The PDK used here is ASAP7 with modified .lib files: the timing, capacitance and power values were changed, while the .lef, .gds and wire RC files are unchanged. All results below are for the modified .lib, and differ from what the original PDK gives.

### config.mk
export PLATFORM = asap7
export DESIGN_NAME = ctrl_sequencer
export DESIGN_NICKNAME = d
export VERILOG_FILES = /design/src/rtl/ctrl_sequencer.sv
export SDC_FILE = /design/constraint.sdc
export NUM_CORES = 1
export LEC_CHECK = 0
export ABC_AREA = 1
export CAP_MARGIN = 20
export CORE_UTILIZATION = 58
export CORNER = TC
export DETAILED_ROUTE_END_ITERATION = 6
export DONT_BUFFER_PORTS = 1
export GPL_TIMING_DRIVEN = 1
export PLACE_DENSITY_LB_ADDON = 0.25
export SETUP_SLACK_MARGIN = 2.0
export SLEW_MARGIN = 20
export SYNTH_ARGS = -nofsm -noshare
export SYNTH_HDL_FRONTEND = slang
export SYNTH_SLANG_ARGS = --single-unit
export TC_NLDM_LIB_FILES = /design/modified/asap7sc7p5t_AO_RVT_TT_nldm_211120.lib /design/modified/asap7sc7p5t_INVBUF_RVT_TT_nldm_220122.lib /design/modified/asap7sc7p5t_OA_RVT_TT_nldm_211120.lib /design/modified/asap7sc7p5t_SIMPLE_RVT_TT_nldm_211120.lib /design/modified/asap7sc7p5t_SEQ_RVT_TT_nldm_220123.lib
### constraint.sdc
# times in ps, capacitances in fF
create_clock -name Clk -period 730 [get_ports Clk]
set_input_delay 73 -clock Clk [delete_from_list [all_inputs] [get_ports Clk]]
set_output_delay 73 -clock Clk [all_outputs]
set_load 2 [all_outputs]
### src/rtl/ctrl_sequencer.sv
// Multi-cycle sequencer: fetch/decode/execute control for the ALU, register file and data memory.
// Opcodes: 0-7 ALU (ADD..XORR), 8 BEQ, 9 BNE, 10 BLT, 11 LDR, 12 STR, 13 HALT, 14-15 NOP.
module ctrl_sequencer #(
  parameter int unsigned IW    = 9,
  parameter int unsigned PC_W  = 10,
  parameter int unsigned CNT_W = 16
) (
  input  logic             Clk,
  input  logic             Reset,
  input  logic             Start,
  output logic [PC_W-1:0]  PC,
  input  logic [IW-1:0]    Instr,
  output logic [3:0]       ALU_OP,
  input  logic             Zero,
  output logic [2:0]       RegAddr,
  output logic             RegWrEn,
  output logic             WbSel,
  output logic             MemReq,
  output logic             MemWr,
  input  logic             MemAck,
  output logic             Done,
  output logic [CNT_W-1:0] RetireCnt
);

  localparam logic [3:0] OpXorr = 4'd7;
  localparam logic [3:0] OpBeq  = 4'd8;
  localparam logic [3:0] OpBne  = 4'd9;
  localparam logic [3:0] OpBlt  = 4'd10;
  localparam logic [3:0] OpLdr  = 4'd11;
  localparam logic [3:0] OpStr  = 4'd12;
  localparam logic [3:0] OpHalt = 4'd13;

  typedef enum logic [2:0] {
    StIdle,
    StFetch,
    StDecode,
    StExec,
    StMem,
    StWb,
    StDone
  } state_e;

  state_e          state_q;
  logic [IW-1:0]   ir_q;

  logic [3:0]      dec_op;
  logic [3:0]      ir_op;
  logic            ir_is_branch;
  logic [PC_W-1:0] pc_inc;
  logic [PC_W-1:0] pc_br;
  logic [CNT_W-1:0] cnt_sat;

  always_comb begin
    dec_op       = Instr[IW-1:IW-4];
    ir_op        = ir_q[IW-1:IW-4];
    ir_is_branch = (ir_op == OpBeq) || (ir_op == OpBne) || (ir_op == OpBlt);
    pc_inc       = PC + PC_W'(1);
    // Offset is a 5-bit two's-complement value; the sum wraps modulo 2^PC_W.
    pc_br        = PC + {{(PC_W-5){ir_q[4]}}, ir_q[4:0]};
    cnt_sat      = (RetireCnt == {CNT_W{1'b1}}) ? RetireCnt : RetireCnt + CNT_W'(1);
  end

  assign ALU_OP  = ir_op;
  assign RegAddr = ir_q[2:0];

  always_ff @(posedge Clk or negedge Reset) begin
    if (!Reset) begin
      state_q   <= StIdle;
      PC        <= '0;
      ir_q      <= '0;
      RetireCnt <= '0;
      RegWrEn   <= 1'b0;
      WbSel     <= 1'b0;
      MemReq    <= 1'b0;
      MemWr     <= 1'b0;
      Done      <= 1'b0;
    end else begin
      RegWrEn <= 1'b0;
      WbSel   <= 1'b0;
      case (state_q)
        StIdle: begin
          if (Start) begin
            state_q   <= StFetch;
            PC        <= '0;
            RetireCnt <= '0;
          end
        end
        StFetch: state_q <= StDecode;
        StDecode: begin
          ir_q <= Instr;
          if ((dec_op == OpLdr) || (dec_op == OpStr)) begin
            state_q <= StMem;
            MemReq  <= 1'b1;
            MemWr   <= (dec_op == OpStr);
          end else if (dec_op == OpHalt) begin
            state_q   <= StDone;
            Done      <= 1'b1;
            RetireCnt <= cnt_sat;
          end else begin
            state_q <= StExec;
            RegWrEn <= (dec_op <= OpXorr);
          end
        end
        StExec: begin
          state_q   <= StFetch;
          RetireCnt <= cnt_sat;
          PC        <= (ir_is_branch && Zero) ? pc_br : pc_inc;
        end
        StMem: begin
          if (MemAck) begin
            MemReq <= 1'b0;
            MemWr  <= 1'b0;
            if (ir_op == OpStr) begin
              state_q   <= StFetch;
              PC        <= pc_inc;
              RetireCnt <= cnt_sat;
            end else begin
              state_q <= StWb;
              RegWrEn <= 1'b1;
              WbSel   <= 1'b1;
            end
          end
        end
        StWb: begin
          state_q   <= StFetch;
          PC        <= pc_inc;
          RetireCnt <= cnt_sat;
        end
        StDone: begin
          if (Start) begin
            state_q   <= StFetch;
            PC        <= '0;
            RetireCnt <= '0;
            Done      <= 1'b0;
          end
        end
        default: state_q <= StIdle;
      endcase
    end
  end

endmodule

### asap7_excerpts/config.mk
# From asap7/config.mk (excerpt)
# The design's config.mk overrides what is set with ?=.
export DONT_USE_CELLS          = *x1p*_ASAP7* *xp*_ASAP7*
export DONT_USE_CELLS          += SDF* ICG*
export MIN_ROUTING_LAYER       ?= M2
export MIN_CLK_ROUTING_LAYER   ?= M4
export MAX_ROUTING_LAYER       ?= M7
### asap7_excerpts/tech.lef
# From asap7/lef/asap7_tech_1x_201209.lef (excerpt)
LAYER M2
  TYPE ROUTING ;
  DIRECTION HORIZONTAL ;
  WIDTH 0.018 ;
  PITCH 0.045 0.036 ;
END M2
LAYER M3
  TYPE ROUTING ;
  DIRECTION VERTICAL ;
  PITCH 0.036 ;
  WIDTH 0.018 ;
END M3
LAYER M4
  TYPE ROUTING ;
  DIRECTION HORIZONTAL ;
  PITCH 0.048 ;
  WIDTH 0.024 ;
END M4
LAYER M5
  TYPE ROUTING ;
  DIRECTION VERTICAL ;
  PITCH 0.048 ;
  WIDTH 0.024 ;
END M5
LAYER M6
  TYPE ROUTING ;
  DIRECTION HORIZONTAL ;
  PITCH 0.064 ;
  WIDTH 0.032 ;
END M6
LAYER M7
  TYPE ROUTING ;
  DIRECTION VERTICAL ;
  PITCH 0.064 ;
  WIDTH 0.032 ;
  TYPE ROUTING ;
  DIRECTION VERTICAL ;
END M7
# From asap7/lef/asap7sc7p5t_28_R_1x_220121a.lef (excerpt)
SITE asap7sc7p5t
  CLASS CORE ;
  SIZE 0.054 BY 0.270 ;
END asap7sc7p5t
### asap7_excerpts/setRC.tcl
# From asap7/setRC.tcl (excerpt)
# kohm/um and fF/um, for estimates until the routed wires are extracted.
set_layer_rc -layer M2 -resistance 4.62311E-02 -capacitance 1.84542E-01
set_layer_rc -layer M3 -resistance 3.63251E-02 -capacitance 1.53955E-01
set_layer_rc -layer M4 -resistance 2.03083E-02 -capacitance 1.89434E-01
set_layer_rc -layer M5 -resistance 1.93005E-02 -capacitance 1.71593E-01
set_layer_rc -layer M6 -resistance 1.18619E-02 -capacitance 1.76146E-01
set_layer_rc -layer M7 -resistance 1.25311E-02 -capacitance 1.47030E-01
set_wire_rc -signal -resistance 3.23151E-02 -capacitance 1.73323E-01
set_wire_rc -clock -resistance 5.13971E-02 -capacitance 1.44549E-01
### asap7_excerpts/modified/cells.lib
/* modified .lib: these are not the original PDK's values */
/* Excerpt of the modified library that the flow read. It holds, for a selection of cell families,
   the type with the most total area after synthesis (run 1). Some cells of the worst setup path
   after synthesis (run 1) are included. Delay tables are given for some arcs of that path, cut to
   the rows and columns near its slews and loads. Where several tables fit an arc's edges, the
   slowest sets its delay; tables that set no delay on this path are left out. The other tables are
   samples, cut to their first index points. Units and nominal conditions, the same in each file,
   are given once. Everything else is left out. */
/* /design/modified/asap7sc7p5t_AO_RVT_TT_nldm_211120.lib (modified) */
library (asap7sc7p5t_AO_RVT_TT_nldm_211120) {
  delay_model : table_lookup;
  capacitive_load_unit (1,ff);
  leakage_power_unit : "1pW";
  time_unit : "1ps";
  voltage_unit : "1V";
  nom_voltage : 0.7;
  lu_table_template (delay_template_7x7_x1) {
    variable_1 : input_net_transition;
    variable_2 : total_output_net_capacitance;
  }
  power_lut_template (power_template_7x7_x1) {
    variable_1 : input_transition_time;
    variable_2 : total_output_net_capacitance;
  }
  cell (AO21x1_ASAP7_75t_R) {
    area : 0.08748;
    pin (Y) {
      direction : output;
      function : "(A1 * A2) + (B)";
      timing () {
        related_pin : "B";
        timing_sense : positive_unate;
        timing_type : combinational;
        when : "(!A1 * A2)";
        cell_rise (delay_template_7x7_x1) {
          index_1 ("20, 40, 80");
          index_2 ("0.72, 1.44");
          values ( \
            "22.1796, 25.8997", \
            "27.1555, 30.9347", \
            "33.9127, 37.7858" \
          );
        }
      }
    }
    pin (A1) {
      direction : input;
      capacitance : 0.417019;
    }
    pin (A2) {
      direction : input;
      capacitance : 0.427515;
    }
    pin (B) {
      direction : input;
      capacitance : 0.428053;
    }
  }
  cell (AOI21x1_ASAP7_75t_R) {
    area : 0.11664;
    leakage_power () {
      value : 77.445;
    }
    pin (Y) {
      direction : output;
      function : "(!A1 * !B) + (!A2 * !B)";
      internal_power () {
        related_pin : "B";
        when : "(!A1 * !A2)";
        rise_power (power_template_7x7_x1) {
          index_1 ("5, 10");
          index_2 ("0.36, 0.72");
          values ( \
            "0.205462, 0.208659", \
            "0.200809, 0.204785" \
          );
        }
      }
    }
    pin (A1) {
      direction : input;
      capacitance : 0.83439;
    }
    pin (A2) {
      direction : input;
      capacitance : 0.722467;
    }
    pin (B) {
      direction : input;
      capacitance : 0.850778;
    }
  }
}
/* /design/modified/asap7sc7p5t_INVBUF_RVT_TT_nldm_220122.lib (modified) */
library (asap7sc7p5t_INVBUF_RVT_TT_nldm_211120) {
  lu_table_template (delay_template_7x7_x1) {
    variable_1 : input_net_transition;
    variable_2 : total_output_net_capacitance;
  }
  cell (BUFx2_ASAP7_75t_R) {
    area : 0.0729;
    leakage_power () {
      value : 103.684;
    }
    pin (Y) {
      direction : output;
      function : "A";
    }
    pin (A) {
      direction : input;
      capacitance : 0.443452;
    }
  }
  cell (BUFx6f_ASAP7_75t_R) {
    area : 0.1458;
    pin (Y) {
      direction : output;
      function : "A";
      timing () {
        related_pin : "A";
        timing_sense : positive_unate;
        timing_type : combinational;
        cell_fall (delay_template_7x7_x1) {
          index_1 ("20, 40, 80");
          index_2 ("5.76, 11.52");
          values ( \
            "29.3486, 34.0584", \
            "37.0029, 41.8762", \
            "47.6416, 52.7184" \
          );
        }
      }
    }
    pin (A) {
      direction : input;
      capacitance : 0.998382;
    }
  }
  cell (INVx1_ASAP7_75t_R) {
    area : 0.04374;
    leakage_power () {
      value : 25.0678;
    }
    pin (Y) {
      direction : output;
      function : "!A";
    }
    pin (A) {
      direction : input;
      capacitance : 0.43395;
    }
  }
  cell (INVx3_ASAP7_75t_R) {
    area : 0.0729;
    pin (Y) {
      direction : output;
      function : "!A";
      timing () {
        related_pin : "A";
        timing_sense : negative_unate;
        timing_type : combinational;
        cell_rise (delay_template_7x7_x1) {
          index_1 ("5, 10, 20");
          index_2 ("2.88, 5.76, 11.52");
          values ( \
            "10.9734, 16.4271, 27.3796", \
            "13.5747, 19.0609, 29.9818", \
            "18.0369, 24.44, 35.2998" \
          );
        }
      }
    }
    pin (A) {
      direction : input;
      capacitance : 1.2368;
    }
  }
}
/* /design/modified/asap7sc7p5t_OA_RVT_TT_nldm_211120.lib (modified) */
library (asap7sc7p5t_OA_RVT_TT_nldm_211120) {
  lu_table_template (delay_template_7x7_x1) {
    variable_1 : input_net_transition;
    variable_2 : total_output_net_capacitance;
  }
  cell (OAI21x1_ASAP7_75t_R) {
    area : 0.11664;
    leakage_power () {
      value : 57.4348;
    }
    pin (Y) {
      direction : output;
      function : "(!A1 * !A2) + (!B)";
      timing () {
        related_pin : "A1";
        timing_sense : negative_unate;
        timing_type : combinational;
        cell_rise (delay_template_7x7_x1) {
          index_1 ("5, 10, 20");
          index_2 ("0.72, 1.44, 2.88");
          values ( \
            "12.5012, 15.9495, 22.793", \
            "14.3368, 17.8197, 24.7064", \
            "18.1442, 21.8078, 28.7185" \
          );
        }
      }
    }
    pin (A1) {
      direction : input;
      capacitance : 1.0679;
    }
    pin (A2) {
      direction : input;
      capacitance : 0.914397;
    }
    pin (B) {
      direction : input;
      capacitance : 1.20066;
    }
  }
}
/* /design/modified/asap7sc7p5t_SIMPLE_RVT_TT_nldm_211120.lib (modified) */
library (asap7sc7p5t_SIMPLE_RVT_TT_nldm_211120) {
  lu_table_template (delay_template_7x7_x1) {
    variable_1 : input_net_transition;
    variable_2 : total_output_net_capacitance;
  }
  power_lut_template (power_template_7x7_x1) {
    variable_1 : input_transition_time;
    variable_2 : total_output_net_capacitance;
  }
  cell (AND3x1_ASAP7_75t_R) {
    area : 0.08748;
    leakage_power () {
      value : 51.3876;
    }
    pin (Y) {
      direction : output;
      function : "(A * B * C)";
      timing () {
        related_pin : "A";
        timing_sense : positive_unate;
        timing_type : combinational;
        cell_rise (delay_template_7x7_x1) {
          index_1 ("5, 10, 20");
          index_2 ("0.72, 1.44, 2.88");
          values ( \
            "31.3216, 36.7304, 45.9805", \
            "33.1746, 38.651, 47.7949", \
            "37.2731, 42.5921, 51.8261" \
          );
        }
      }
    }
    pin (A) {
      direction : input;
      capacitance : 0.566165;
    }
    pin (B) {
      direction : input;
      capacitance : 0.530894;
    }
    pin (C) {
      direction : input;
      capacitance : 0.530198;
    }
  }
  cell (FAx1_ASAP7_75t_R) {
    area : 0.20412;
    leakage_power () {
      value : 106.094;
    }
    pin (CON) {
      direction : output;
      function : "(!A * !B) + (!A * !CI) + (!B * !CI)";
      timing () {
        related_pin : "A";
        timing_sense : negative_unate;
        timing_type : combinational;
        cell_rise (delay_template_7x7_x1) {
          index_1 ("5, 10, 20");
          index_2 ("0.72, 1.44");
          values ( \
            "34.5842, 44.7293", \
            "37.4649, 47.7068", \
            "42.6196, 52.8487" \
          );
        }
      }
    }
    pin (SN) {
      direction : output;
      function : "(A * B * !CI) + (A * !B * CI) + (!A * B * CI) + (!A * !B * !CI)";
    }
    pin (A) {
      direction : input;
      capacitance : 1.22406;
    }
    pin (B) {
      direction : input;
      capacitance : 1.3378;
    }
    pin (CI) {
      direction : input;
      capacitance : 1.00129;
    }
  }
  cell (NAND2x1_ASAP7_75t_R) {
    area : 0.08748;
    leakage_power () {
      value : 35.5818;
    }
    pin (Y) {
      direction : output;
      function : "(!A) + (!B)";
    }
    pin (A) {
      direction : input;
      capacitance : 0.802048;
    }
    pin (B) {
      direction : input;
      capacitance : 0.802168;
    }
  }
  cell (NAND2x2_ASAP7_75t_R) {
    area : 0.1458;
    pin (Y) {
      direction : output;
      function : "(!A) + (!B)";
      timing () {
        related_pin : "B";
        timing_sense : negative_unate;
        timing_type : combinational;
        cell_fall (delay_template_7x7_x1) {
          index_1 ("20, 40");
          index_2 ("1.44, 2.88, 5.76");
          values ( \
            "16.5867, 21.2394, 28.6099", \
            "20.8669, 27.3061, 37.3408" \
          );
        }
      }
    }
    pin (A) {
      direction : input;
      capacitance : 1.55686;
    }
    pin (B) {
      direction : input;
      capacitance : 1.65201;
    }
  }
  cell (NOR2x1_ASAP7_75t_R) {
    area : 0.08748;
    leakage_power () {
      value : 45.1345;
    }
    pin (Y) {
      direction : output;
      function : "(!A * !B)";
      internal_power () {
        related_pin : "B";
        rise_power (power_template_7x7_x1) {
          index_1 ("5, 10, 20");
          index_2 ("0.72, 1.44");
          values ( \
            "0.207554, 0.211621", \
            "0.200973, 0.207232", \
            "0.196455, 0.199791" \
          );
        }
      }
    }
    pin (A) {
      direction : input;
      capacitance : 0.811102;
    }
    pin (B) {
      direction : input;
      capacitance : 0.823916;
    }
  }
  cell (NOR2x2_ASAP7_75t_R) {
    area : 0.1458;
    pin (Y) {
      direction : output;
      function : "(!A * !B)";
      timing () {
        related_pin : "B";
        timing_sense : negative_unate;
        timing_type : combinational;
        cell_fall (delay_template_7x7_x1) {
          index_1 ("20, 40, 80");
          index_2 ("1.44, 2.88, 5.76");
          values ( \
            "13.5744, 17.1867, 23.0191", \
            "17.7308, 22.7027, 30.2942", \
            "23.4096, 30.0659, 40.5764" \
          );
        }
      }
    }
    pin (A) {
      direction : input;
      capacitance : 1.56394;
    }
    pin (B) {
      direction : input;
      capacitance : 1.66117;
    }
  }
  cell (OR4x1_ASAP7_75t_R) {
    area : 0.10206;
    leakage_power () {
      value : 65.7319;
    }
    pin (Y) {
      direction : output;
      function : "(A) + (B) + (C) + (D)";
      timing () {
        related_pin : "A";
        timing_sense : positive_unate;
        timing_type : combinational;
        cell_rise (delay_template_7x7_x1) {
          index_1 ("5, 10");
          index_2 ("0.72, 1.44");
          values ( \
            "15.251, 18.7153", \
            "17.1663, 20.6141" \
          );
        }
      }
    }
    pin (A) {
      direction : input;
      capacitance : 0.542519;
    }
    pin (B) {
      direction : input;
      capacitance : 0.502188;
    }
    pin (C) {
      direction : input;
      capacitance : 0.498477;
    }
    pin (D) {
      direction : input;
      capacitance : 0.516181;
    }
  }
  cell (TIEHIx1_ASAP7_75t_R) {
    area : 0.04374;
    leakage_power () {
      value : 0.657625;
    }
    pin (H) {
      direction : output;
      function : "1";
    }
  }
  cell (XOR2x2_ASAP7_75t_R) {
    area : 0.16038;
    leakage_power () {
      value : 131.612;
    }
    pin (Y) {
      direction : output;
      function : "(A * !B) + (!A * B)";
      timing () {
        related_pin : "A";
        timing_sense : positive_unate;
        timing_type : combinational;
        when : "!B";
        cell_rise (delay_template_7x7_x1) {
          index_1 ("5, 10, 20");
          index_2 ("1.44, 2.88");
          values ( \
            "21.9495, 25.672", \
            "23.0989, 26.8189", \
            "25.2302, 28.9328" \
          );
        }
      }
    }
    pin (A) {
      direction : input;
      capacitance : 0.773503;
    }
    pin (B) {
      direction : input;
      capacitance : 0.816506;
    }
  }
}
/* /design/modified/asap7sc7p5t_SEQ_RVT_TT_nldm_220123.lib (modified) */
library (asap7sc7p5t_SEQ_RVT_TT_nldm_220123) {
  lu_table_template (delay_template_7x7) {
    variable_1 : input_net_transition;
    variable_2 : total_output_net_capacitance;
  }
  power_lut_template (passive_power_template_7x1) {
    variable_1 : input_transition_time;
  }
  cell (DFFASRHQNx1_ASAP7_75t_R) {
    area : 0.37908;
    leakage_power () {
      value : 199.103;
    }
    pin (QN) {
      direction : output;
      function : "IQN";
      timing () {
        related_pin : "CLK";
        timing_sense : non_unate;
        timing_type : rising_edge;
        cell_fall (delay_template_7x7) {
          index_1 ("5, 10");
          index_2 ("2.88, 5.76");
          values ( \
            "123.678, 148.387", \
            "126.86, 151.569" \
          );
        }
      }
    }
    pin (CLK) {
      direction : input;
      capacitance : 0.310142;
      internal_power () {
        when : "(!D * !RESETN * !SETN * !QN)";
        rise_power (passive_power_template_7x1) {
          index_1 ("5, 10");
          values ( \
            "0.226962, 0.224492" \
          );
        }
      }
    }
    pin (D) {
      direction : input;
      capacitance : 0.376325;
    }
    pin (RESETN) {
      direction : input;
      capacitance : 0.495659;
    }
    pin (SETN) {
      direction : input;
      capacitance : 0.723232;
    }
    ff (IQN,IQNN) {
      clear : "!SETN";
      clocked_on : "CLK";
      next_state : "!D";
      preset : "!RESETN";
    }
  }
}
The following results are with the modified .lib, not the original.
Word-level counts from Yosys, hierarchy flattened
Index checks and enable logic that the tools add are counted.

storage, ports and cells
  bits in registers = 43
  input port bits = 14
  output and inout bits = 38

operators by class
  add/sub/neg operators = 3
  magnitude comparators = 1
  equal/unequal tests = 21
  mux-type cells = 33
  reductions and logical operators = 16

operators by type and width
  operator               number
  $mux 16                6
  $pmux 16 s4            1
  $mux 10                4
  $pmux 10 s4            1
  $eq 4x4->1 const B     7
  $add 16x1->16 const B  1
  $eq 16x16->1 const B   1
  $mux 3                 5
  $pmux 3 s5             1
  $ne 2x2->1 const B     6
  $mux 1                 11
  $add 10x1->10 const B  1
  $add 10x10->10         1
  $eq 3x3->1 const B     3
  $pmux 1 s2             4
  $reduce_and 4->1       2
  $reduce_bool 4->1      2
  $eq 3x2->1 const B     2
  $reduce_and 6->1       1
  $le 4x3->1 const B     1
  $reduce_bool 2->1      2
  $reduce_or 2->1        2
  $eq 3x1->1 const B     1
  $logic_not 3->1        1
  other kinds (5)        7

Logic depth before layout (Yosys ltp)
Gate-level depths: netlist (run 1).

  word-level depth = 6
  gate-level depth with buffers = 14

Worst setup path after synthesis (run 1)
Ideal clock, no wire load.

  path type = reg2reg
  start = register state_q[2]
  end = register RetireCnt[0]
  library setup time = 34.2 ps
  data arrival time = 418.7 ps
  data required time = 695.8 ps
  slack = 277.1 ps
  stages on the path, launching flop included = 15
  buffers on the path = 2
  period minus slack after synthesis = 452.9 ps
  path through = DFFASRHQNx1 INVx2 NOR2x2 NOR2x2 NAND2x2 NOR2x1 NOR2x2 INVx3 NOR2x2 INVx2 NOR2x2 BUFx6f NOR2x1 AO21x1 BUFx3

on the way
  longest elaborated chain between the ends = 4
  elaborated cells between the ends (all ways) = 16
  those cells by class = eq/ne: 10; mux: 1; reduce/logical: 5

RTL lines
  what                                                       RTL line  RTL
  start: declaration                                         43        state_e state_q;
  start signal: assignment                                   68        state_q <= StIdle;
  start signal: assignment                                   83        state_q <= StFetch;
  start signal: assignment                                   88        StFetch: state_q <= StDecode;
  $eq 3x3->1, or another cell as far along                   80        case (state_q)
  $reduce_or 2->1 (no line)                                  -
  $reduce_bool 4->1 (no line) or $ne 2x1->1 (tied branches)  -
  $reduce_and 6->1 (no line)                                 -
  end signal: assignment                                     98        RetireCnt <= cnt_sat;
  end signal: assignment                                     106       RetireCnt <= cnt_sat;
  end signal: assignment                                     116       RetireCnt <= cnt_sat;
  end: declaration                                           22        output logic [CNT_W-1:0] RetireCnt

Several ways; a longest one is shown, not always the timed one.
A chain may end at the register's enable or synchronous reset.

Final worst setup path (run 1)
  start = register state_q[2]
  end = register PC[5]

on the way
  longest elaborated chain between the ends = 4
  elaborated cells between the ends (all ways) = 12
  those cells by class = eq/ne: 7; mux: 1; reduce/logical: 4

RTL lines
  what                                                       RTL line  RTL
  $eq 3x3->1 or $logic_not 3->1 (tied branches)              80
  $reduce_or 2->1 (no line)                                  -
  $ne 2x1->1 (no line) or $reduce_bool 4->1 (tied branches)  -
  $reduce_and 4->1 (no line)                                 -
  end signal: assignment                                     107       PC <= (ir_is_branch && Zero) ? pc_br : pc_inc;
  end signal: assignment                                     115       PC <= pc_inc;
  end signal: assignment                                     126       PC <= pc_inc;
  end: declaration                                           11        output logic [PC_W-1:0] PC,

Several ways; a longest one is shown, not always the timed one.

The excerpt's cells in the synthesized netlist (run 1)
instances and area
  library cell                   number  total area (um^2)
  DFFASRHQNx1                    43      16.300
  NOR2x1                         75      6.561
  AOI21x1                        36      4.199
  INVx1                          78      3.412
  XOR2x2                         19      3.047
  AO21x1                         27      2.362
  BUFx2                          30      2.187
  NAND2x1                        22      1.925
  OAI21x1                        15      1.750
  NOR2x2                         6       0.875
  OR4x1                          7       0.714
  AND3x1                         6       0.525
  FAx1                           1       0.204
  BUFx6f                         1       0.146
  INVx3                          2       0.146
  NAND2x2                        1       0.146
  TIEHIx1                        1       0.044
  types not in the excerpt (16)  64      7.305
  total                          434     51.846

Worst setup path after synthesis (run 1), arc by arc
Ideal clock, no wire load.

launch
  path type = reg2reg
  launch clock arrival = 0.0 ps

arcs
  library cell  arc      edges       input transition (ps)  fanout  output load (fF)  arc delay (ps)
  DFFASRHQNx1   CLK->QN  rise->fall  0.0                    4       3.48              125.7
  INVx2         A->Y     fall->rise  77.3                   2       2.23              33.7
  NOR2x2        B->Y     rise->fall  39.2                   3       2.89              22.5
  NOR2x2        B->Y     fall->rise  32.6                   3       3.34              22.9
  NAND2x2       B->Y     rise->fall  28.7                   2       1.26              17.7
  NOR2x1        B->Y     fall->rise  20.1                   1       1.66              19.2
  NOR2x2        B->Y     rise->fall  24.4                   2       1.78              15.4
  INVx3         A->Y     fall->rise  18.4                   4       3.92              19.6
  NOR2x2        B->Y     rise->fall  23.0                   3       2.04              15.8
  INVx2         A->Y     fall->rise  17.9                   3       2.49              18.7
  NOR2x2        A->Y     rise->fall  21.8                   4       3.98              21.6
  BUFx6f        A->Y     fall->fall  27.4                   10      6.99              33.2
  NOR2x1        B->Y     fall->rise  16.3                   1       0.42              11.5
  AO21x1        B->Y     rise->rise  20.5                   1       0.52              21.3
  BUFx3         A->Y     rise->rise  11.7                   1       0.38              19.9

at the end point
  data arrival time = 418.7 ps
  data required time = 695.8 ps
  slack = 277.1 ps

The following results are with the modified .lib, not the original.
==> results of run 1 <==
area by class of cell:
type	count	area (um^2)	share of cell area
well taps	68	1.98	0.0370
tie cells	43	1.88	0.0351
repair buffers	9	0.656	0.0122
flip-flops and latches	43	16.3	0.304
multi-input cells	262	28.3	0.527
clock buffers	5	0.365	0.00680
inverters	87	3.99	0.0745
clock inverters	3	0.190	0.00353
cells in the final DEF (no fill, tap or decap), drive strengths merged, types with 14 or more instances in the layout:
master,n
AO21,27
DFFASRHQN,43
XOR2,19
NOR2,81
TIEHI,43
INV,90
BUF,14
AOI21,36
OAI21,15
NAND2,23
repair_timing:
item,in CTS,in global routing
hold buffers,8,1
resized for setup,0,0
hold endpoints to repair,50,13
cell families after synthesis:
kind of cell,count (synthesis),synth area share
other,1,0.000844
and+or+nand+nor,140,0.262
AOI/OAI and AO/OA,97,0.205
xor gates and xnor gates,24,0.0742
buffers and inverters,128,0.139
DFF,43,0.314
adders and majority gates,1,0.00394
final timing paths:
kind                           endpoint         start  cells past startpoint  slack, ps
min                             RegWrEn      Instr[8]                      2          6
max in group asynchronous          Done         Reset                      2        661
max                               PC[5]    state_q[2]                     11        142
max reg2reg                       PC[5]    state_q[2]                     11        142
min reg2reg                RetireCnt[3]  RetireCnt[3]                      1        110
min in group asynchronous  RetireCnt[3]         Reset                      2         22
flip-flops by register name, indices dropped and copies added (netlist names):
register / count
WbSel: 1
PC: 10
ir_q: 9
RegWrEn: 1
Done: 1
state_q: 3
MemWr: 1
RetireCnt: 16
MemReq: 1
critical path, stage by stage (launching register included):
cell,delay [ps]
DFFASRHQNx1,149
INVx2,36
NOR2x2,24
NOR2x2,44
NAND2x2,25
NOR2x1,25
NOR2x2,18
INVx3,21
NOR3x1,65
INVx1,96
AOI21x1,28
AOI22x1,24
metrics by stage:
step	setup WS, ps	instance area (um^2)
3_3_place_gp	165	52.4
4_1_cts	142	53.6
2_1_floorplan	277	53.7
3_5_place_dp	148	52.4
6_report	142	53.6
5_1_grt	114	53.6
power groups by stage:
stage          sequential, mW  clock, mW  combinational (mW)
6_report                0.107     0.0248               0.285
2_1_floorplan          0.0958          0               0.295
5_1_grt                 0.110     0.0276               0.303
3_3_place_gp            0.108          0               0.280
3_5_place_dp            0.109          0               0.284
4_1_cts                 0.107     0.0252               0.287
per-layer routing:
metal / vias to the layer above / track usage / share of wire
M2: 1792 / 0.175 / 0.35
M1: 1310 / - / -
M3: 163 / 0.173 / 0.51
M6: 0 / 0 / 0
M5: 0 / 0.0264 / 0.043
M4: 37 / 0.0310 / 0.094
M7: - / 0 / 0
==> impl_results.md, run 1 <==
- Most frequent cell after synthesis: INVx1
- Clock power share: 0.060
- First-pass GRT wire length: between 1000 and 1500 um
- Ratio of final minimum period to clock period: 0.806
- Post-synth top area share: 0.314
- Startpoint Class: register
- Post-DP HPWL: roughly 700 um
- Max-slew headroom: 0.471
- Largest net degree at the start of global routing: 44
- RSZ-0062 raised after global routing: no
- Share of layout cells above drive strength 1: 0.159
- Post-route ant nets: 0
- Clock tree from TritonCTS: done
- Vias/cell: approximately 6.4
- FFs w/ async S/R, synth: 1.00
- Top post-synthesis cells by count: INVx1 (78), NOR2x1 (75), DFFASRHQNx1 (43), AOI21x1 (36), BUFx2 (30)
- Area grow syn2layout: 3.46%
- Port Buffer Count: 0
- Crit Path Class: register to register
- Sequential power share: 0.257
- Leak: ~19 nW
- Grt ovf: 0
- Vias after detailed routing: about 3300
- Internal: about 0.19 mW
- Worst EP arrival: roughly 620 ps
- WP data required: between 700 and 800 ps
- Status: completed
- Layout Utilization: 0.622
- Sw frac: 0.551
- FMAX: approximately 1700 MHz
- Final setup vio count: 0
- Endpoints failing hold: 0
- Final Max Tran Viols: 0
- Post-Syn Area: 51.8 um^2
- # diodes: 0
- Synth Warn #: 1
- Htree depth: 2
- Yosys cell types: 33
- Mean Syn Cell Area: between 0.1 and 0.15 um^2
- TritonCTS Sinks: 43
- Root buf cell: BUFx2
- GRT Overall Usage: 0.0829
- Area leader, netlist: DFFASRHQNx1
- Min Clock Period, post-route: 588 ps
- Top cells by area, synth: DFFASRHQNx1 (31%), NOR2x1 (13%), AOI21x1 (8.1%)
- Final Skew: roughly 6 ps
- DRC viols: 0
- GP Congestion: approximately 0.54
- Register area share after synthesis: 0.314
- Peak supply drop: roughly 2.3 mV
- Drt wl/cell: between 1.5 and 2 um
- Critical-path maximum fanout: 14
- Dpl cells: ~500
- PwrDens: between 7000 and 8000 nW/um^2
- CTS Buffer Depth: 2
- Setup TNS: 0 ps
- Finished Layout Cells: 520
- Die H: between 10 and 15 um
- Smallest hold slack: 6.13 ps
- Boundary Pins: 52
- Max Cap Viol: 0
- Synth Instances: roughly 430
- Measured slew at the worst slew-check pin: ~170 ps
- Detailed Route WL: a little under 900 um
- Power, Total: around 0.42 mW
- WL M3: between 400 and 500 um
- Die X: between 10 and 15 um
- M4 Wirelength: 82 um
- M2 wire length: 307 um
- Ys flop type: DFFASRHQNx1
- Net Sw Power: 0.230 mW
- Crit. End Element: register
- Drt first pass iters: 3
- FF+latch count, synth: 43
- Cell Rows: 34
- Nets@finish: approximately 470
- DR iter-0 viols: 63
- Filler instances: approximately 500
- Clock Latency Late Sink: ~65 ps
- Setup Fix Bufs, Post-CTS: 0
- Core Region: 86.3 um^2
- Combinational fraction of design power: 0.684
- Number of global-route vias before repair: just over 3000
- Starting Density: 0.601
- CTS Buf Count: 5
- Clk pin slew, worst setup/hold paths: ~41 ps
- HP Class: input port to register
- Die area: 131 um^2
No activity file was read; power rests on OpenSTA's default activity.
==> run 2, diff against run 1 <==
==> constraint.sdc (replaced) <==
# times in ps, capacitances in fF
create_clock -name Clk -period 560 [get_ports Clk]
set_input_delay 56 -clock Clk [delete_from_list [all_inputs] [get_ports Clk]]
set_output_delay 56 -clock Clk [all_outputs]
set_load 2 [all_outputs]
The following results are with the modified .lib, not the original.
==> run 2 against run 1 <==
  * Critical path depth rose by 2
  * Count of clock-buffer cells in the layout rose by 2
  * Register-to-register slack worse by 80 ps
  * Via count grew 4.3%
  * Hold slack got worse by 3.2 ps
  * Die area did not move
  * Global-route usage hardly changed
  * Combinational power is 39% higher
  * Critical endpoint is now RetireCnt[9]
  * Final area rose by 3.6%
==> impl_results.md, run 2 (synthesized netlist as in run 1, its figures left out) <==
- Drt wl/cell: 1.62 um (was 1.67 um)
- Largest regs: RetireCnt x16, PC x10, ir_q x9 (unchanged)
- Endpoints failing hold: 0 (unchanged)
- Largest net degree at the start of global routing: 44 (unchanged)
- Clock tree from TritonCTS: done (unchanged)
- DP Worst Slack: 69.3 ps (was 148 ps)
- Post-cts resize count: 0 (unchanged)
- Post-DP HPWL: 704 um (was 703 um)
- Nets@finish: 488 (was 466)
- Detailed Route WL: 878 um (was 868 um)
- Final setup vio count: 0 (unchanged)
- Post-route ant nets: 0 (unchanged)
- Boundary Pins: 52 (unchanged)
- Status: completed (unchanged)
- FMAX: 2010 MHz (was 1700 MHz)
- Die H: 11.5 um (unchanged)
- GP Congestion: 0.547 (was 0.538)
- Min Clock Period, post-route: 498 ps (was 588 ps)
- Htree depth: 2 (unchanged)
- Crit Path Class: register to register (unchanged)
- Peak supply drop: 2.82 mV (was 2.34 mV)
- Filler instances: 507 (was 502)
- DR iter-0 viols: 68 (was 63)
- Max Cap Viol: 0 (unchanged)
- DRC viols: 0 (unchanged)
- Setup ws final: 62.2 ps (was 142 ps)
- Multi-input gate area: 28.3 um^2 (unchanged)
- Final Max Tran Viols: 0 (unchanged)
- Vias/cell: 6.36 (was 6.35)
- Setup TNS: 0 ps (unchanged)
- M2 wire length: 325 um (was 307 um)
- Number of global-route vias before repair: 3242 (was 3101)
- Max reg flops: 16 (unchanged)
- Clock Latency Late Sink: 65 ps (about the same)
- Starting Density: 0.601 (unchanged)
- Slowest stage delay, CP: 152 ps (was 149 ps)
- First-pass GRT wire length: 1470 um (was 1440 um)
- PwrDens: 10300 nW/um^2 (was 7780 nW/um^2)
- Storage element area: 16.3 um^2 (unchanged)
- Measured slew at the worst slew-check pin: 168 ps (was 169 ps)
- Smallest hold slack: 2.92 ps (was 6.13 ps)
- Commonest non-fill, non-tap cell in the layout: INVx1 (unchanged)
- Die area: 131 um^2 (unchanged)
- CTS Buffer Depth: 2 (unchanged)
- Startpoint Class: register (unchanged)
- Layout Utilization: 0.645 (was 0.622)
- Vias after detailed routing: 3445 (was 3302)
- Worst EP arrival: 536 ps (was 621 ps)
- Cell Rows: 34 (unchanged)
- Grt ovf: 0 (unchanged)
- Share of layout cells above drive strength 1: 0.200 (was 0.159)
- Root buf cell: BUFx2 (unchanged)
- Most frequent cells in the layout: INVx1 (78), NOR2x1 (75), DFFASRHQNx1 (43), TIEHIx1 (43), AOI21x1 (36) (was INVx1 (79), NOR2x1 (75), DFFASRHQNx1 (43), TIEHIx1 (43), AOI21x1 (36))
- Area grow syn2layout: 7.23% (was 3.46%)
- Crit-path most repeated cell: NOR2x2 (unchanged)
- Final Skew: 6.31 ps (was 5.98 ps)
- Leak: 21.3 nW (was 19.3 nW)
- Crit path cell chain: INVx2 -> NOR2x2 -> NOR2x2 -> NAND2x2 -> NOR2x1 -> NOR2x2 -> INVx3 -> NOR2x2 -> INVx2 -> NOR2x2 -> BUFx3 -> NOR2x1 -> AO21x1 (was INVx2 -> NOR2x2 -> NOR2x2 -> NAND2x2 -> NOR2x1 -> NOR2x2 -> INVx3 -> NOR3x1 -> INVx1 -> AOI21x1 -> AOI22x1)
- RSZ-0062 raised after global routing: no (unchanged)
- FF-to-FF setup slack: 62 ps (was 142 ps)
- HP Class: input port to async pin (was input port to register)
- Drt first pass iters: 4 (was 3)
- Critical-path maximum fanout: 13 (was 14)
- Die X: 11.5 um (unchanged)
- R2R Path End: RetireCnt[9] (was PC[5])
- Max-slew headroom: 0.474 (was 0.471)
- # diodes: 0 (unchanged)
- Reg2reg start: state_q[2] (unchanged)
- TritonCTS Sinks: 43 (unchanged)
- Port Buffer Count: 0 (unchanged)
- Worst path slowest cell: DFFASRHQNx1 (unchanged)
- Most flops, register: RetireCnt (unchanged)
- Crit. End Element: register (unchanged)
- WP data required: 598 ps (was 763 ps)
- Core Region: 86.3 um^2 (unchanged)
- CTS Buf Count: 5 (unchanged)
- M4 Wirelength: 68 um (was 82 um)
- Worst-case reg-to-reg path depth: 13 (was 11)
- Power, Total: 0.570 mW (was 0.417 mW)
- Ratio of final minimum period to clock period: 0.889 (was 0.806)
- Clk pin slew, worst setup/hold paths: 41 ps (about the same)
- GRT Overall Usage: 0.0831 (was 0.0829)
- WL M3: 448 um (was 441 um)
## run 2: cell types whose count changed in the layout (fill, tap and decap cells not counted)
cell / delta
BUFx8: +1
BUFx3: +10
BUFx6f: +1
INVx1: -1
INVx3: -1
BUFx2: +12
## run 2: worst max-delay path by stage
stage                    start             to  slack [ps]  cells after the start
floorplan           state_q[2]   RetireCnt[0]         107                     14
global placement    state_q[2]  RetireCnt[15]          80                     13
detailed placement  state_q[2]   RetireCnt[2]          69                     13
CTS                 state_q[2]   RetireCnt[9]          65                     13
global route        state_q[2]   RetireCnt[9]          42                     13
finish              state_q[2]   RetireCnt[9]          62                     13
## run 2: timing repair
| item | in CTS | in global routing |
|---|---|---|
| setup buffers | 0 | 0 |
| endpoints found under the hold margin | 55 | 1 |
| hold buffers | 20 | 1 |
## run 2: report_power, final
group	total, mW	leakage, nW	internal [mW]	switching [mW]
registers	0.133	4.71	0.102	0.0314
clock network	0.0399	0.634	0.0166	0.0233
logic	0.397	16.0	0.147	0.250
total	0.570	21.3	0.265	0.305
## run 2: metal layers
| metal | part of all wire | vias to the layer above | global-route usage |
|---|---|---|---|
| M1 | - | 1354 | - |
| M2 | 0.37 | 1893 | 0.184 |
| M3 | 0.51 | 162 | 0.174 |
| M4 | 0.077 | 36 | 0.0222 |
| M5 | 0.040 | 0 | 0.0236 |
| M6 | 0 | 0 | 0 |
| M7 | 0 | - | 0 |
## run 2: final cells by class
cell class / count / area share
Tie cell: 43 / 0.0338
Tap cell: 68 / 0.0357
Clock buffer: 7 / 0.0123
Timing Repair Buffer: 31 / 0.0433
Clock inverter: 1 / 0.00131
Inverter: 87 / 0.0719
Multi-Input combinational cell: 262 / 0.509
Sequential cell: 43 / 0.293
## run 2: worst max-delay path, delay by kind of cell, from the launching register on
family          cells  cell delay, ps
buf+inv             4             129
simple gates        8             167
flops               1             152
compound gates      1              22
## run 2: through the flow
stage | std cells | cell area, um^2
floorplan | 476 | 53.7
global placement | 513 | 53.3
detailed placement | 513 | 53.3
CTS | 541 | 55.5
global route | 542 | 55.6
finish | 542 | 55.6
==> run 3, diff against run 2 <==
==> constraint.sdc (replaced) <==
# times in ps, capacitances in fF
create_clock -name Clk -period 500 [get_ports Clk]
set_input_delay 50 -clock Clk [delete_from_list [all_inputs] [get_ports Clk]]
set_output_delay 50 -clock Clk [all_outputs]
set_load 2 [all_outputs]
The following results are with the modified .lib, not the original.
==> run 3 against run 2 <==
  * Final area up 1.2%
  * Hold slack better by 2.1 ps
  * Critical path depth unchanged
  * Via count up 1.1%
  * Sequential share of layout area down 0.36 points
  * Clock skew up 0.90 ps
  * Sequential power up 8%
==> impl_results.md, run 3 (synthesized netlist as in run 1, its figures left out) <==
- Core Region: 86.3 um^2 (unchanged)
- Worst Hold End: ir_q[2]
- Ratio of final minimum period to clock period: 0.952 (was 0.889)
- Nets@finish: 498 (was 488)
- Die area: 131 um^2 (unchanged)
- Net Sw Power: 0.345 mW (was 0.305 mW)
- Clk pin slew, worst setup/hold paths: 42 ps (was 41 ps)
- Internal: 0.298 mW (was 0.265 mW)
- Cell Rows: 34 (unchanged)
- WL M3: 473 um (was 448 um)
- Post-route ant nets: 0 (unchanged)
- Boundary Pins: 52 (unchanged)
- Clock Latency Late Sink: 65 ps (about the same)
- Worst EP arrival: 511 ps (was 536 ps)
- Sequential power share: 0.222 (was 0.233)
- Smallest hold slack: 4.98 ps (was 2.92 ps)
- FF-to-FF setup slack: 24 ps (was 62 ps)
- Max-slew headroom: 0.637 (was 0.474)
- Status: completed (unchanged)
- Die X: 11.5 um (unchanged)
- Number of global-route vias before repair: 3378 (was 3242)
- Sw frac: 0.537 (was 0.535)
- Most flops, register: RetireCnt (unchanged)
- Startpoint Class: register (unchanged)
- Power, Total: 0.643 mW (was 0.570 mW)
- GRT Overall Usage: 0.0864 (was 0.0831)
- HP Class: input port to register (was input port to async pin)
- Root buf cell: BUFx2 (unchanged)
- Leak: 22.0 nW (was 21.3 nW)
- Measured slew at the worst slew-check pin: 116 ps (was 168 ps)
- Worst-case reg-to-reg path depth: 13 (unchanged)
- Peak supply drop: 3.72 mV (was 2.82 mV)
- Combinational fraction of design power: 0.720 (was 0.697)
- R2R Path End: RetireCnt[14] (was RetireCnt[9])
- Vias/cell: 6.31 (was 6.36)
- Die H: 11.5 um (unchanged)
- Final Max Tran Viols: 0 (unchanged)
- Grt ovf: 0 (unchanged)
- Largest net degree at the start of global routing: 29 (was 44)
- DRC viols: 0 (unchanged)
- Htree depth: 2 (unchanged)
- Design area: 56.3 um^2 (was 55.6 um^2)
- DR iter-0 viols: 60 (was 68)
- Crit. End Element: register (unchanged)
- Drt wl/cell: 1.66 um (was 1.62 um)
- Max reg flops: 16 (unchanged)
- Endpoints failing hold: 0 (unchanged)
- Share of layout cells above drive strength 1: 0.215 (was 0.200)
- Post-DP HPWL: 711 um (was 704 um)
- FMAX: 2100 MHz (was 2010 MHz)
- Final Skew: 7.21 ps (was 6.31 ps)
- PwrDens: 11400 nW/um^2 (was 10300 nW/um^2)
- Vias after detailed routing: 3482 (was 3445)
- GP Congestion: 0.549 (was 0.547)
- Max Cap Viol: 0 (unchanged)
- Detailed Route WL: 917 um (was 878 um)
- Crit Path Class: register to register (unchanged)
- Most frequent cells in the layout: INVx1 (79), NOR2x1 (75), DFFASRHQNx1 (43), TIEHIx1 (43), AOI21x1 (36) (was INVx1 (78), NOR2x1 (75), DFFASRHQNx1 (43), TIEHIx1 (43), AOI21x1 (36))
- HP Start: Instr[2]
- Dpl cells: 520 (was 513)
- Largest regs: RetireCnt x16, PC x10, ir_q x9 (unchanged)
- Finished Layout Cells: 552 (was 542)
- Drt first pass iters: 2 (was 4)
- M4 Wirelength: 75 um (was 68 um)
- M2 wire length: 334 um (was 325 um)
- Clock tree from TritonCTS: done (unchanged)
- CTS Buffer Depth: 2 (unchanged)
- WP data required: 535 ps (was 598 ps)
- Setup TNS: 0 ps (unchanged)
- RSZ-0062 raised after global routing: no (unchanged)
- Starting Density: 0.601 (unchanged)
- # diodes: 0 (unchanged)
- Area grow syn2layout: 8.55% (was 7.23%)
- Min Clock Period, post-route: 476 ps (was 498 ps)
- Critical-path maximum fanout: 17 (was 13)
- Clock power share: 0.057 (was 0.070)
- First-pass GRT wire length: 1530 um (was 1470 um)
- Final setup vio count: 0 (unchanged)
- Placement Cell Area: 53.9 um^2 (was 53.3 um^2)
- Hold path cells: 3
- Commonest non-fill, non-tap cell in the layout: INVx1 (unchanged)
- Port Buffer Count: 0 (unchanged)
- Reg2reg start: state_q[2] (unchanged)
- CTS Buf Count: 5 (unchanged)
- TritonCTS Sinks: 43 (unchanged)
-- run 3: cell types whose count changed in the layout (fill, tap and decap cells not counted), sizes merged --
cell,delta
BUF,+8
INV,+2
-- run 3: repair_timing --
action                                  4_1_cts  5_1_grt
hold buffers                                 22        0
endpoints found under the hold margin        57        0
setup buffers                                 0        2
endpoints found under the setup margin        0       12
gates resized for setup                       0        1
-- run 3: worst max path at each step --
stage	startpoint	to	depth (start not counted)
after floorplan	state_q[2]	RetireCnt[0]	14
after global placement	state_q[2]	RetireCnt[14]	13
after detailed placement	state_q[2]	RetireCnt[14]	13
after CTS	state_q[2]	RetireCnt[9]	13
after global routing	state_q[2]	RetireCnt[14]	13
final	state_q[2]	RetireCnt[14]	13
-- run 3: power groups by stage --
stage | Clock (mW) | Combinational [mW] | Sequential [mW]
6_report | 0.0369 | 0.463 | 0.143
5_1_grt | 0.0403 | 0.495 | 0.146
4_1_cts | 0.0381 | 0.460 | 0.144
3_5_place_dp | 0 | 0.447 | 0.147
3_3_place_gp | 0 | 0.441 | 0.146
2_1_floorplan | 0 | 0.430 | 0.140
-- run 3: metrics by stage --
| step | worst slack, ps | util |
|---|---|---|
| 6_report | 24.2 | 0.652 |
| 5_1_grt | 3.71 | 0.652 |
| 4_1_cts | 6.04 | 0.650 |
| 3_5_place_dp | 11.5 | 0.625 |
| 3_3_place_gp | 22.8 | 0.625 |
| 2_1_floorplan | 47.1 | - |
-- run 3: metal layers --
layer | global-route usage | part of all wire
M7 | 0 | 0
M6 | 0 | 0
M5 | 0.0205 | 0.036
M4 | 0.0237 | 0.082
M3 | 0.185 | 0.52
M2 | 0.190 | 0.36
-- run 3: cell type report --
| cell class | count | area, um^2 |
|---|---|---|
| tap | 68 | 1.98 |
| sequential | 43 | 16.3 |
| inverter | 87 | 3.99 |
| clock inverter | 3 | 0.190 |
| fill | 520 | 30.0 |
| timing repair buffer | 41 | 3.30 |
| clock buffer | 5 | 0.365 |
| tie | 43 | 1.88 |
| multi-input combinational | 262 | 28.3 |
-- run 3: critical path: stages (launching register included) --
cell	delay [ps]
DFFASRHQNx1	127
BUFx3	42
NOR2x2	21
NOR2x2	26
NAND2x2	24
NOR2x1	20
NOR2x2	16
INVx3	19
NOR2x2	19
INVx2	19
NOR2x2	25
BUFx4f	45
AOI21x1	21
AOI21x1	18
